## src/rtl/editor_mapa_pkg.sv

```systemverilog
// editor_mapa_pkg: shared definitions for the LED-matrix bitmap editor.
//   - Matrix geometry (N_COLS x N_ROWS) and cursor widths.
//   - State encoding for the LOCKED/EDIT controller.
//   - Button index names.
//   - The four preset bitmaps and a selector function.
// A mapa_t element [c] is column c; bit r of a column drives row l_r (1 = LED on).
package editor_mapa_pkg;

  localparam int unsigned N_COLS = 5;
  localparam int unsigned N_ROWS = 7;
  localparam int unsigned COL_W  = 3;
  localparam int unsigned ROW_W  = 3;
  localparam int unsigned N_BTNS = 4;

  localparam int unsigned BTN_DIR    = 0;
  localparam int unsigned BTN_DOWN   = 1;
  localparam int unsigned BTN_TOGGLE = 2;
  localparam int unsigned BTN_PRESET = 3;

  localparam logic [0:0] LOCKED = 1'b0;
  localparam logic [0:0] EDIT   = 1'b1;

  typedef logic [N_COLS-1:0][N_ROWS-1:0] mapa_t;

  // Concatenations list column 4 first so that element [0] is column 0.
  localparam mapa_t PRESET_0 = {7'b1000011, 7'b1110001, 7'b1000101, 7'b0001100, 7'b0000100};
  localparam mapa_t PRESET_1 = {7'b0000000, 7'b0000000, 7'b0000000, 7'b0000000, 7'b0000000};
  localparam mapa_t PRESET_2 = {7'b1111111, 7'b1000001, 7'b1000001, 7'b1000001, 7'b1111111};
  localparam mapa_t PRESET_3 = {7'b1010101, 7'b0101010, 7'b1010101, 7'b0101010, 7'b1010101};

  function automatic mapa_t preset_map(input logic [1:0] sel);
    mapa_t m;
    case (sel)
      2'd0:    m = PRESET_0;
      2'd1:    m = PRESET_1;
      2'd2:    m = PRESET_2;
      default: m = PRESET_3;
    endcase
    return m;
  endfunction

endpackage

```

## src/rtl/editor_mapa_debounce_botao.sv

```systemverilog
// debounce_botao: conditions one raw active-low push button.
//   clk_i      board clock
//   reset      asynchronous active-high reset
//   btn_raw_i  raw button level, asynchronous to clk_i (0 = pressed)
//   level_o    debounced level (resets to released = 1)
//   press_o    one-cycle pulse when the debounced level falls 1 -> 0
// A new synchronized level must persist for DB_CYCLES consecutive cycles before it
// is accepted; any return to the current stable level restarts the count.
module debounce_botao #(
  parameter int unsigned DB_CYCLES = 500000,
  parameter int unsigned DB_W      = 19
) (
  input  logic clk_i,
  input  logic reset,
  input  logic btn_raw_i,
  output logic level_o,
  output logic press_o
);

  localparam logic [DB_W-1:0] CntLast = DB_W'(DB_CYCLES - 1);

  logic            sync_meta_q, sync_q;
  logic            stable_q, stable_d;
  logic            press_q, press_d;
  logic [DB_W-1:0] cnt_q, cnt_d;

  always_comb begin
    cnt_d    = '0;
    stable_d = stable_q;
    press_d  = 1'b0;
    if (sync_q != stable_q) begin
      if (cnt_q == CntLast) begin
        stable_d = sync_q;
        press_d  = ~sync_q;  // only the 1 -> 0 edge is a press
      end else begin
        cnt_d = cnt_q + 1'b1;
      end
    end
  end

  always_ff @(posedge clk_i or posedge reset) begin
    if (reset) begin
      sync_meta_q <= 1'b1;
      sync_q      <= 1'b1;
      stable_q    <= 1'b1;
      press_q     <= 1'b0;
      cnt_q       <= '0;
    end else begin
      sync_meta_q <= btn_raw_i;
      sync_q      <= sync_meta_q;
      stable_q    <= stable_d;
      press_q     <= press_d;
      cnt_q       <= cnt_d;
    end
  end

  assign level_o = stable_q;
  assign press_o = press_q;

endmodule

```

## src/rtl/editor_mapa.sv

```systemverilog
// editor_mapa: generates and holds the 5x7 bitmap scanned by matriz_leds.
//   clock_in     board clock
//   reset        asynchronous active-high reset
//   btn[3:0]     raw active-low buttons: 0 column step, 1 row step, 2 toggle, 3 preset
//   ch[7:0]      raw switches: [1:0] preset select, [7] edit mode
//   blink_tick   one-cycle cursor blink pulse
//   mapa0..4     column bitmaps, bit i drives row l_i
//   cursor_col   cursor column 0..4
//   cursor_row   cursor row 0..6
//   modo_edicao  high while in EDIT
// Build option: define CURSOR_BLINK_EN to invert the cursor pixel on the outputs
// during the odd blink phase (EDIT only); otherwise blink_tick is ignored.
module editor_mapa
  import editor_mapa_pkg::*;
#(
  parameter int unsigned DB_CYCLES = 500000,
  parameter int unsigned DB_W      = 19
) (
  input  logic             clock_in,
  input  logic             reset,
  input  logic [3:0]       btn,
  input  logic [7:0]       ch,
  input  logic             blink_tick,
  output logic [6:0]       mapa0,
  output logic [6:0]       mapa1,
  output logic [6:0]       mapa2,
  output logic [6:0]       mapa3,
  output logic [6:0]       mapa4,
  output logic [COL_W-1:0] cursor_col,
  output logic [ROW_W-1:0] cursor_row,
  output logic             modo_edicao
);

  logic [N_BTNS-1:0] press;
  logic [N_BTNS-1:0] level;

  for (genvar i = 0; i < N_BTNS; i++) begin : g_btn
    debounce_botao #(
      .DB_CYCLES(DB_CYCLES),
      .DB_W     (DB_W)
    ) u_debounce (
      .clk_i    (clock_in),
      .reset    (reset),
      .btn_raw_i(btn[i]),
      .level_o  (level[i]),
      .press_o  (press[i])
    );
  end

  // Edit-mode switch: synchronized only, no debounce.
  logic edit_meta_q, edit_sync_q;
  logic [0:0] state_q, state_d;
  logic edit;

  assign state_d = edit_sync_q ? EDIT : LOCKED;
  assign edit    = (state_q == EDIT);

  mapa_t            mapa_q, mapa_d, mapa_out;
  logic [COL_W-1:0] cursor_col_q, cursor_col_d;
  logic [ROW_W-1:0] cursor_row_q, cursor_row_d;
  logic [N_ROWS-1:0] row_mask;

  assign row_mask = N_ROWS'(1) << cursor_row_q;

  always_comb begin
    mapa_d       = mapa_q;
    cursor_col_d = cursor_col_q;
    cursor_row_d = cursor_row_q;
    // Preset load is accepted in both states and suppresses a same-cycle toggle.
    if (press[BTN_PRESET]) begin
      mapa_d = preset_map(ch[1:0]);
    end else if (edit && press[BTN_TOGGLE]) begin
      for (int unsigned c = 0; c < N_COLS; c++) begin
        if (cursor_col_q == COL_W'(c)) mapa_d[c] = mapa_q[c] ^ row_mask;
      end
    end
    // Moves are registered, so a same-cycle toggle above used the old position.
    if (edit && press[BTN_DIR]) begin
      cursor_col_d = (cursor_col_q == COL_W'(N_COLS - 1)) ? '0 : cursor_col_q + 1'b1;
    end
    if (edit && press[BTN_DOWN]) begin
      cursor_row_d = (cursor_row_q == ROW_W'(N_ROWS - 1)) ? '0 : cursor_row_q + 1'b1;
    end
  end

  always_ff @(posedge clock_in or posedge reset) begin
    if (reset) begin
      edit_meta_q  <= 1'b0;
      edit_sync_q  <= 1'b0;
      state_q      <= LOCKED;
      mapa_q       <= PRESET_0;
      cursor_col_q <= '0;
      cursor_row_q <= '0;
    end else begin
      edit_meta_q  <= ch[7];
      edit_sync_q  <= edit_meta_q;
      state_q      <= state_d;
      mapa_q       <= mapa_d;
      cursor_col_q <= cursor_col_d;
      cursor_row_q <= cursor_row_d;
    end
  end

`ifdef CURSOR_BLINK_EN
  // Phase is forced to 0 outside EDIT, so every entry into EDIT starts at 0.
  logic blink_q, blink_d;

  assign blink_d = edit ? (blink_q ^ blink_tick) : 1'b0;

  always_ff @(posedge clock_in or posedge reset) begin
    if (reset) blink_q <= 1'b0;
    else       blink_q <= blink_d;
  end

  always_comb begin
    mapa_out = mapa_q;
    if (blink_q) begin
      for (int unsigned c = 0; c < N_COLS; c++) begin
        if (cursor_col_q == COL_W'(c)) mapa_out[c] = mapa_q[c] ^ row_mask;
      end
    end
  end
`else
  logic unused_blink;
  assign unused_blink = blink_tick;
  assign mapa_out     = mapa_q;
`endif

  logic unused_inputs;
  assign unused_inputs = ^{ch[6:2], level};

  assign mapa0       = mapa_out[0];
  assign mapa1       = mapa_out[1];
  assign mapa2       = mapa_out[2];
  assign mapa3       = mapa_out[3];
  assign mapa4       = mapa_out[4];
  assign cursor_col  = cursor_col_q;
  assign cursor_row  = cursor_row_q;
  assign modo_edicao = edit;

endmodule

```

## config.mk

```make
export PLATFORM = ihp-sg13g2
export DESIGN_NAME = editor_mapa
export DESIGN_NICKNAME = d
export VERILOG_FILES = /design/src/rtl/editor_mapa_pkg.sv /design/src/rtl/editor_mapa_debounce_botao.sv /design/src/rtl/editor_mapa.sv
export SDC_FILE = /design/constraint.sdc
export NUM_CORES = 1
export LEC_CHECK = 0
export ABC_AREA = 1
export ABC_CLOCK_PERIOD_IN_PS = 2000
export BUFFER_PORTS_ARGS = -buffer_cell sg13g2_buf_2
export CAP_MARGIN = 10
export CORE_UTILIZATION = 55
export DETAILED_ROUTE_END_ITERATION = 10
export PLACE_DENSITY = 0.77
export SYNTH_ARGS = -nofsm -noshare
export SYNTH_HDL_FRONTEND = slang
export SYNTH_HIERARCHICAL = 1
export SYNTH_SLANG_ARGS = --single-unit
```

## constraint.sdc

```tcl
create_clock -name clock_in -period 2 [get_ports clock_in]
set_clock_uncertainty 0.15 [all_clocks]
set_input_delay 0.1 -clock clock_in [delete_from_list [all_inputs] [get_ports clock_in]]
set_output_delay 0.1 -clock clock_in [all_outputs]
set_load 0.1 [all_outputs]
```

==> run metrics, run 1 <==
initial antenna violation count=0; io pins=57; GR Overflow Total=0; Vert. Die Dim=184 microns; HP Class=reg -> reg; number of max-cap violations=0; post-route setup slack=167 ps; n_diodes=0; clock tree sinks=136; drt wl/cell=22.0 microns; Synth Instances=800; WL Metal2=11300 microns; WP data arrival=1920 ps; First-pass DRT Iterations=5; Worst setup SP type=flip-flop; Hold WS=38.9 ps; multi-input logic area=0.00463 sq mm; root buffer cell=buf_8; Yosys cell types=31; final core utilization=0.679; flops & latches, synth=136; DR WL Metal3=8600 microns; post-synth top area share=0.549; Syn. warnings=7; row count=38; area growth from synthesis to layout=18.8%; setup violators final=0; pre-CTS setup slack=196 ps; post-route ant nets=0; Lkg Pwr=527 nW; worst setup path start=g_btn[2].u_debounce/cnt_q[0]; top_reg_cell synth=dfrbpq_1; FF+latch area=0.00666 sq mm; share of layout cells above drive strength 1=0.156; Worst-Skew Late Latency=370 ps; Clock Path Buffers=3; layout net count=951; H-Tree Level Count=5; Avg Cell Area, Syn=15.2 sq um; TritonCTS buffer count=49; IR drop worst, VDD=4.88 mV; Cell Pwr Density=493 mW/mm^2; Max-slew headroom=0.863; Chip Width=184 microns; Max Freq=546 MHz; min-delay src=edit_meta_q; Slew @ Worst Pin=344 ps; DRT Wirelength=20700 microns; Total GRT Usage=0.0840; CP max FO=6; crit path kind=reg -> reg; uppermost routed layer=Metal5; largest net degree at the start of global routing=17; n_taps=0; Tmin final=1830 ps; status=complete, but fails checks; Final HPWL DP=15200 microns; post-synth design cell area=0.0121 sq mm; Synth top cells by count=nor2_1, dfrbpq_1, nand2_1; via density per instance=6.04; Final Hold Fails=0; Core ar.=0.0212 sq mm; failing checks=fanout limit; TritonCTS clock tree=built; Vias=5687; most frequent cell after synthesis=nor2_1; initial core utilization=0.571; DR WL Metal4=687 microns; ranking of synthesized cells by area=dfrbpq_1, nor2_1, nand2_1, inv_1, nor3_1; Total Power=7.11 mW; first-pass GRT wire length=33600 microns; drt first-iter violations=387; fin. max-slew vios=0; Synth area leader=dfrbpq_1; Worst Path Required=2090 ps; clk slew on worst S/H paths=30 ps; pins over their fanout limit=1; # DRC=0; register area share after synthesis=0.549; Fill cells=994; Mapped Nets=815; Final Cycle Share=0.916; # port buffers=50; Worst setup EP type=flip-flop; worst r2r src=g_btn[2].u_debounce/cnt_q[0]; Die ar.=0.0337 sq mm; vias in the first global route=5562; GP Congestion=0.453
## repair_timing
item                                    CTS  global route
endpoints found under the setup margin    0             6
gates resized for setup                   0             0
hold buffers                              9             0
setup buffers                             0             3
endpoints found under the hold margin    34             0
## through the flow
stage,TNS [ps],instances,cell area [sq um]
finish,0,942,14400
global route,-13.3,942,14400
detailed placement,0,873,12700
floorplan,0,800,12100
CTS,0,939,14400
global placement,0,873,12700
## state kept, by name, summed over array words and instances, names as in the netlist, 4 cells and up
name,count
g_btn.u_debounce/cnt_q,76
g_btn.u_debounce/level_o,4
g_btn.u_debounce/press_o,4
g_btn.u_debounce/sync_meta_q,4
g_btn.u_debounce/sync_q,4
mapa0,7
mapa1,7
mapa2,7
mapa3,7
mapa4,7
## worst max-delay path, cell delays in order, from the launching register on
cell and delay (ps):
dfrbpq_1 200, nand3_1 140, nor3_2 110, nand4_1 210, nor3_2 190, nand4_1 200, nor3_2 190, nand3_1 170
nand2b_2 50, nor2b_2 100
## area by class of cell
class / count / area share
clock buffers: 49 / 0.104
flip-flops and latches: 136 / 0.462
clock inverters: 8 / 0.00302
multi-input cells: 529 / 0.321
repair buffers: 99 / 0.0619
inverters: 121 / 0.0473
## power breakdown
part           internal [mW]  switching (mW)
registers               3.63          0.0121
logic                 0.0327          0.0780
clock network           2.38           0.974
total                   6.04            1.06
## cell families after synthesis
kind of cell / share of synthesized area
simple gates: 0.336
flops: 0.549
buf+inv: 0.0694
xor+xnor: 0.00837
compound gates: 0.0372
## path summary, 6_finish.rpt
kind,slack (ps),cells after the start,end
min reg2reg,40,0,edit_sync_q
max reg2reg,170,9,g_btn[2].u_debounce/cnt_q[18]
max in group asynchronous,880,5,mapa3[6]
min,40,0,edit_sync_q
min in group asynchronous,240,3,g_btn[2].u_debounce/press_o
max,170,9,g_btn[2].u_debounce/cnt_q[18]
## per-layer routing
metal,GRT usage,vias up
Metal1,-,2946
Metal2,0.222,2599
Metal3,0.123,137
Metal4,0.00253,5
Metal5,0,-
## placed cells by master (no fill, tap or decap)
master | Yosys | layout
nor2_1 | 149 | 149
dfrbpq_1 | 136 | 136
inv_1 | 116 | 124
nand2_1 | 118 | 118
nor3_1 | 69 | 69
buf_2 | 5 | 51
buf_1 | 6 | 39
a21oi_1 | 36 | 36
nand3_1 | 36 | 36
buf_8 | 3 | 33
nand4_1 | 24 | 24
buf_16 | 0 | 16
nor3_2 | 13 | 13
nand2b_1 | 11 | 11
o21ai_1 | 11 | 11
dlygate4sd3_1 | 0 | 9
nor2_2 | 8 | 8
nand2_2 | 8 | 8
and2_1 | 8 | 8
nor2b_2 | 6 | 6
nand2b_2 | 6 | 6
xor2_1 | 4 | 4
or4_1 | 4 | 4
nor4_1 | 4 | 4
and3_1 | 4 | 4
nor2b_1 | 4 | 4
inv_2 | 3 | 3
xnor2_1 | 3 | 3
inv_4 | 1 | 1
inv_8 | 1 | 1
a21oi_2 | 1 | 1
nand3b_1 | 1 | 1
a22oi_1 | 1 | 1
No activity file was read; power rests on OpenSTA's default activity.
==> run 2: changes to the inputs <==
--- a/config.mk
+++ b/config.mk
@@ -6,7 +6,7 @@
 export NUM_CORES = 1
 export LEC_CHECK = 0
 export ABC_AREA = 1
-export ABC_CLOCK_PERIOD_IN_PS = 2000
+export ABC_CLOCK_PERIOD_IN_PS = 1900
 export BUFFER_PORTS_ARGS = -buffer_cell sg13g2_buf_2
 export CAP_MARGIN = 10
 export CORE_UTILIZATION = 55
==> constraint.sdc (replaced) <==
create_clock -name clock_in -period 1.9 [get_ports clock_in]
set_clock_uncertainty 0.15 [all_clocks]
set_input_delay 0.095 -clock clock_in [delete_from_list [all_inputs] [get_ports clock_in]]
set_output_delay 0.095 -clock clock_in [all_outputs]
set_load 0.1 [all_outputs]
==> run 2 against run 1 <==
Effect of this change: the flow still finishes with violations (fanout limit); sequential share of layout area fell by 0.59 points; worst setup slack got worse by 60 ps; critical endpoint unchanged; maximum frequency rose by 2.2%; cell count rose by 2.8%.
==> run metrics, run 2 (synthesis gave the netlist of run 1 again) <==
CP max FO=6; First-pass DRT Iterations=4; clk slew on worst S/H paths=30 ps; Worst-Skew Late Latency=360 ps; GP Congestion=0.455; Clock Path Buffers=3; status=complete, but fails checks; DR WL Metal4=817 microns; Core ar.=0.0212 sq mm; TritonCTS clock tree=built; n_taps=0; Tmin final=1790 ps; # DRC=0; Fill cells=946; clock tree sinks=136; Top reg by flops=g_btn.u_debounce/cnt_q; Chip Width=184 microns; crit path kind=reg -> reg; Cell Pwr Density=512 mW/mm^2; io pins=57; initial antenna violation count=0; cells on worst reg2reg path=9; worst setup path start=g_btn[2].u_debounce/cnt_q[0]; layout net count=977; TritonCTS buffer count=49; pins over their fanout limit=1; setup_tns=0 ps; first-pass GRT wire length=35100 microns; r2r endpoint=g_btn[2].u_debounce/cnt_q[18]; initial core utilization=0.571; largest net degree at the start of global routing=17; via density per instance=6.12; drt first-iter violations=403; root buffer cell=buf_8; most common cell after layout, fill and taps aside=nor2_1; Final Cycle Share=0.944; area growth from synthesis to layout=20.4%; Worst setup EP type=flip-flop; Die ar.=0.0337 sq mm; share of layout cells above drive strength 1=0.156; Total GRT Usage=0.0873; Largest register FFs=76; HP Class=reg -> reg; setup violators final=0; # port buffers=50; Worst setup SP type=flip-flop; WP data arrival=1890 ps; CP endpoint=g_btn[2].u_debounce/cnt_q[18]; H-Tree Level Count=5; Worst Path Required=2000 ps; Final HPWL DP=15700 microns; Final Hold Fails=0; row count=38; DRT Wirelength=21800 microns; Vert. Die Dim=184 microns; Hold WS=33.8 ps; fin. max-slew vios=0; Reg2Reg Setup Slack=110 ps; Max Freq=558 MHz; Max-slew headroom=0.851; most frequent cells in the layout=nor2_1, dfrbpq_1, inv_1, nand2_1, nor3_1; vias in the first global route=5600; drt wl/cell=22.5 microns; GR Overflow Total=0; Slew @ Worst Pin=373 ps; DR WL Metal3=8950 microns; Vias=5925; IR drop worst, VDD=15.3 mV; n_diodes=0; worst r2r src=g_btn[2].u_debounce/cnt_q[0]; number of max-cap violations=0; Lkg Pwr=523 nW; WL Metal2=12000 microns; post-route ant nets=0; failing checks=fanout limit
==> run 2: cell types whose count changed in the layout (fill, tap and decap cells not counted), sizes merged <==
cell	before	now
buf	139	165
==> run 2: final cells by class <==
cell class	instances	area [sq um]	share of cell area
repair buffers	125	1090	0.0743
flip-flops and latches	136	6670	0.456
inverters	121	682	0.0467
multi-input cells	529	4630	0.317
clock buffers	49	1500	0.103
clock inverters	8	43.5	0.00298
==> run 2: metrics by stage <==
| step | cells | area (sq um) | util | total power [mW] | setup slack (ps) |
|---|---|---|---|---|---|
| after floorplan | 800 | 12100 | - | 3.93 | 266 |
| after global placement | 878 | 12700 | 0.600 | 3.96 | 206 |
| after detailed placement | 878 | 12700 | 0.600 | 3.97 | 104 |
| after CTS | 944 | 14400 | 0.679 | 7.50 | 43.0 |
| after global routing | 968 | 14600 | 0.688 | 7.66 | -27.4 |
| final | 968 | 14600 | 0.688 | 7.47 | 107 |
==> run 2: timing repair <==
| action | 4_1_cts | 5_1_grt |
|---|---|---|
| setup buffers | 0 | 24 |
| endpoints found under the hold margin | 39 | 0 |
| hold buffers | 9 | 0 |
| setup endpoints to repair | 0 | 11 |
| gates resized for setup | 0 | 2 |
==> run 2: routing by layer <==
metal / GRT usage / vias up / part of all wire
Metal5: 0 / - / 0.0014
Metal4: 0.00133 / 2 / 0.038
Metal3: 0.127 / 199 / 0.41
Metal2: 0.233 / 2721 / 0.55
Metal1: - / 3003 / -
==> run 2: power by group <==
group	total (mW)	internal, mW	switching (mW)
sequential	3.83	3.82	0.0127
clock	3.52	2.50	1.02
combinational	0.118	0.0345	0.0834
==> run 2: worst min-delay path by stage <==
| stage | startpoint | to | slack (ps) | depth (start not counted) |
|---|---|---|---|---|
| finish | edit_sync_q | modo_edicao | 30 | 0 |
| global route | btn[3] | g_btn[3].u_debounce/sync_meta_q | 30 | 3 |
| global placement | g_btn[0].u_debounce/sync_meta_q | g_btn[0].u_debounce/sync_q | 30 | 0 |
| detailed placement | g_btn[0].u_debounce/sync_meta_q | g_btn[0].u_debounce/sync_q | 30 | 0 |
| CTS | btn[3] | g_btn[3].u_debounce/sync_meta_q | 30 | 3 |
| floorplan | ch[7] | edit_meta_q | -20 | 0 |
==> run 2: worst max-delay path, stage by stage (launching register included) <==
cell and delay (ps):
dfrbpq_1 210, nand3_1 140, nor3_2 120, nand4_1 220, nor3_2 150, nand4_1 190, nor3_2 200, nand3_1 160
nand2b_2 50, nor2b_2 90
==> run 3: changes to the inputs <==
--- a/config.mk
+++ b/config.mk
@@ -6,12 +6,14 @@
 export NUM_CORES = 1
 export LEC_CHECK = 0
 export ABC_AREA = 1
-export ABC_CLOCK_PERIOD_IN_PS = 1900
+export ABC_CLOCK_PERIOD_IN_PS = 1600
 export BUFFER_PORTS_ARGS = -buffer_cell sg13g2_buf_2
 export CAP_MARGIN = 10
-export CORE_UTILIZATION = 55
+export CORE_UTILIZATION = 54
+export CTS_CLUSTER_SIZE = 5
 export DETAILED_ROUTE_END_ITERATION = 10
-export PLACE_DENSITY = 0.77
+export PLACE_DENSITY = 0.79
+export SETUP_SLACK_MARGIN = 0.3
 export SYNTH_ARGS = -nofsm -noshare
 export SYNTH_HDL_FRONTEND = slang
 export SYNTH_HIERARCHICAL = 1
==> constraint.sdc (replaced) <==
create_clock -name clock_in -period 1.6 [get_ports clock_in]
set_clock_uncertainty 0.15 [all_clocks]
set_input_delay 0.08 -clock clock_in [delete_from_list [all_inputs] [get_ports clock_in]]
set_output_delay 0.08 -clock clock_in [all_outputs]
set_load 0.1 [all_outputs]
==> run 3 against run 2 <==
Effect of this change: non-clock buffer count increased by 76; combinational power rose by 41%; maximum frequency grew 6.7%; via count grew 2.6%; routed wire length increased by 7.7%; sequential share of layout area shrank 3.0 points; largest cell class unchanged; largest power group unchanged; flip-flop and latch count is the same; the flow finishes with violations (fanout limit, setup timing); cell count grew 8.0%; power grew 20%.
==> run metrics, run 3 (synthesis gave the netlist of run 1 again) <==
Cell Pwr Density=571 mW/mm^2; clk slew on worst S/H paths=20 ps; Post-DP Area=0.0129 sq mm; CP max FO=4; # DRC=0; Post-Layout Inst Area=0.0157 sq mm; CP top delay family=simple AND/OR/NAND/NOR gates; H-Tree Level Count=5; Max Freq=595 MHz; post-route setup slack=-81.4 ps; WP data arrival=1780 ps; Clock Path Buffers=3; Worst setup EP type=flip-flop; # port buffers=50; initial antenna violation count=0; Top reg by flops=g_btn.u_debounce/cnt_q; Worst Path Required=1700 ps; Largest register FFs=76; non-filler instance count after layout=1045; unrepaired setup endpoints after global routing=true; setup violators final=16; failing checks=fanout limit, setup timing; post-route ant nets=0; area growth from synthesis to layout=29.4%; vias in the first global route=5668; Max-slew headroom=0.905; pins over their fanout limit=1; Fill cells=930; most frequent cells in the layout=dfrbpq_1, nor2_1, buf_1, nand2_1, inv_1; drt wl/cell=22.4 microns; GR Overflow Total=0; Chip Width=185 microns; Lkg Pwr=525 nW; Tmin final=1680 ps; row count=39; Final HPWL DP=14500 microns; DRT Wirelength=23500 microns; largest net degree at the start of global routing=17; status=complete, but fails checks; most common cell after layout, fill and taps aside=dfrbpq_1; n_taps=0; final core utilization=0.713; Slew @ Worst Pin=238 ps; fin. max-slew vios=0; Total GRT Usage=0.0874; TritonCTS clock tree=built; Vert. Die Dim=185 microns; initial core utilization=0.551; CP cell instances=nand3_1, nor3_2, nand4_1, nor3_2, nand4_1, nor3_2, buf_2, and2_2, nor2_2, nor2_1; setup_tns=-325 ps; Vias=6078; clock tree sinks=136; Die ar.=0.0342 sq mm; Total Power=8.97 mW; crit path kind=reg -> reg; share of layout cells above drive strength 1=0.273; Final Hold Fails=0; Placed Cells=896; slowest cell delay on critical path=210 ps; drt first-iter violations=396; IR drop worst, VDD=11.1 mV; layout net count=1053; HP Class=in -> reg; First-pass DRT Iterations=5; Core ar.=0.0220 sq mm; first-pass GRT wire length=34800 microns; slowest cell on the critical path=nand4_1; via density per instance=5.82; number of max-cap violations=0; CP most frequent cell=nor3_2; TritonCTS buffer count=49; io pins=57; buffers and inverters on the worst path=1; Worst setup SP type=flip-flop; Worst-Skew Late Latency=370 ps; root buffer cell=buf_8; n_diodes=0; Final Cycle Share=1.05; GP Congestion=0.455
==> run 3: cell types whose count changed in the layout (fill, tap and decap cells not counted), moves of 10 or more <==
cell,delta
inv_2,+16
nor2_1,-31
nand2_2,+10
dfrbpq_2,+11
nor3_1,-27
buf_2,+26
nand2_1,-10
dfrbpq_1,-11
inv_1,-18
buf_1,+48
nor3_2,+27
nor2_2,+31
==> run 3: path summary, 6_finish.rpt <==
| path | startpoint | endpoint | slack [ps] | cells past startpoint |
|---|---|---|---|---|
| worst max-delay path | g_btn[2].u_debounce/cnt_q[1] | g_btn[2].u_debounce/cnt_q[16] | -80 | 10 |
| worst min-delay path | btn[3] | g_btn[3].u_debounce/sync_meta_q | 30 | 3 |
| worst max register to register | g_btn[2].u_debounce/cnt_q[1] | g_btn[2].u_debounce/cnt_q[16] | -80 | 10 |
| worst min register to register | g_btn[2].u_debounce/sync_meta_q | g_btn[2].u_debounce/sync_q | 40 | 0 |
| max in group asynchronous | reset | mapa2[4] | 630 | 4 |
| min in group asynchronous | reset | g_btn[0].u_debounce/cnt_q[16] | 290 | 3 |
==> run 3: stage by stage <==
stage	hold WS, ps	worst slack (ps)
floorplan	-37.8	-33.9
global placement	34.5	74.1
detailed placement	34.2	-19.9
CTS	8.57	24.1
global route	10.8	-193
finish	29.6	-81.4
==> run 3: routing by layer <==
metal	track usage	vias up	wire, microns
Metal5	0	-	46
Metal4	0.00119	5	939
Metal3	0.130	162	9370
Metal2	0.230	2749	13100
Metal1	-	3162	-
==> run 3: area by class of cell <==
cell class	instances	area, sq um	share of cell area
Multi-Input combinational cell	529	4990	0.318
Inverter	121	729	0.0465
Sequential cell	136	6690	0.426
Clock buffer	50	1510	0.0963
Clock inverter	8	43.5	0.00277
Timing Repair Buffer	201	1730	0.110
==> run 3: timing repair <==
item / 4_1_cts / 5_1_grt
setup buffers: 54 / 29
endpoints found under the setup margin: 34 / 70
resized for setup: 34 / 103
hold endpoints to repair: 41 / 0
hold buffers: 8 / 0
pin swaps: 23 / 39
==> run 3: power breakdown <==
part	internal [mW]	switching, mW
sequential	4.54	0.0115
clock	2.98	1.27
combinational	0.0496	0.116
total	7.57	1.39
==> run 3: worst reg2reg max path, delay by kind of cell (launching register included) <==
| family | cells | stage delay (ps) |
|---|---|---|
| and+or+nand+nor | 9 | 1100 |
| DFF | 1 | 180 |
| buffers and inverters | 1 | 120 |
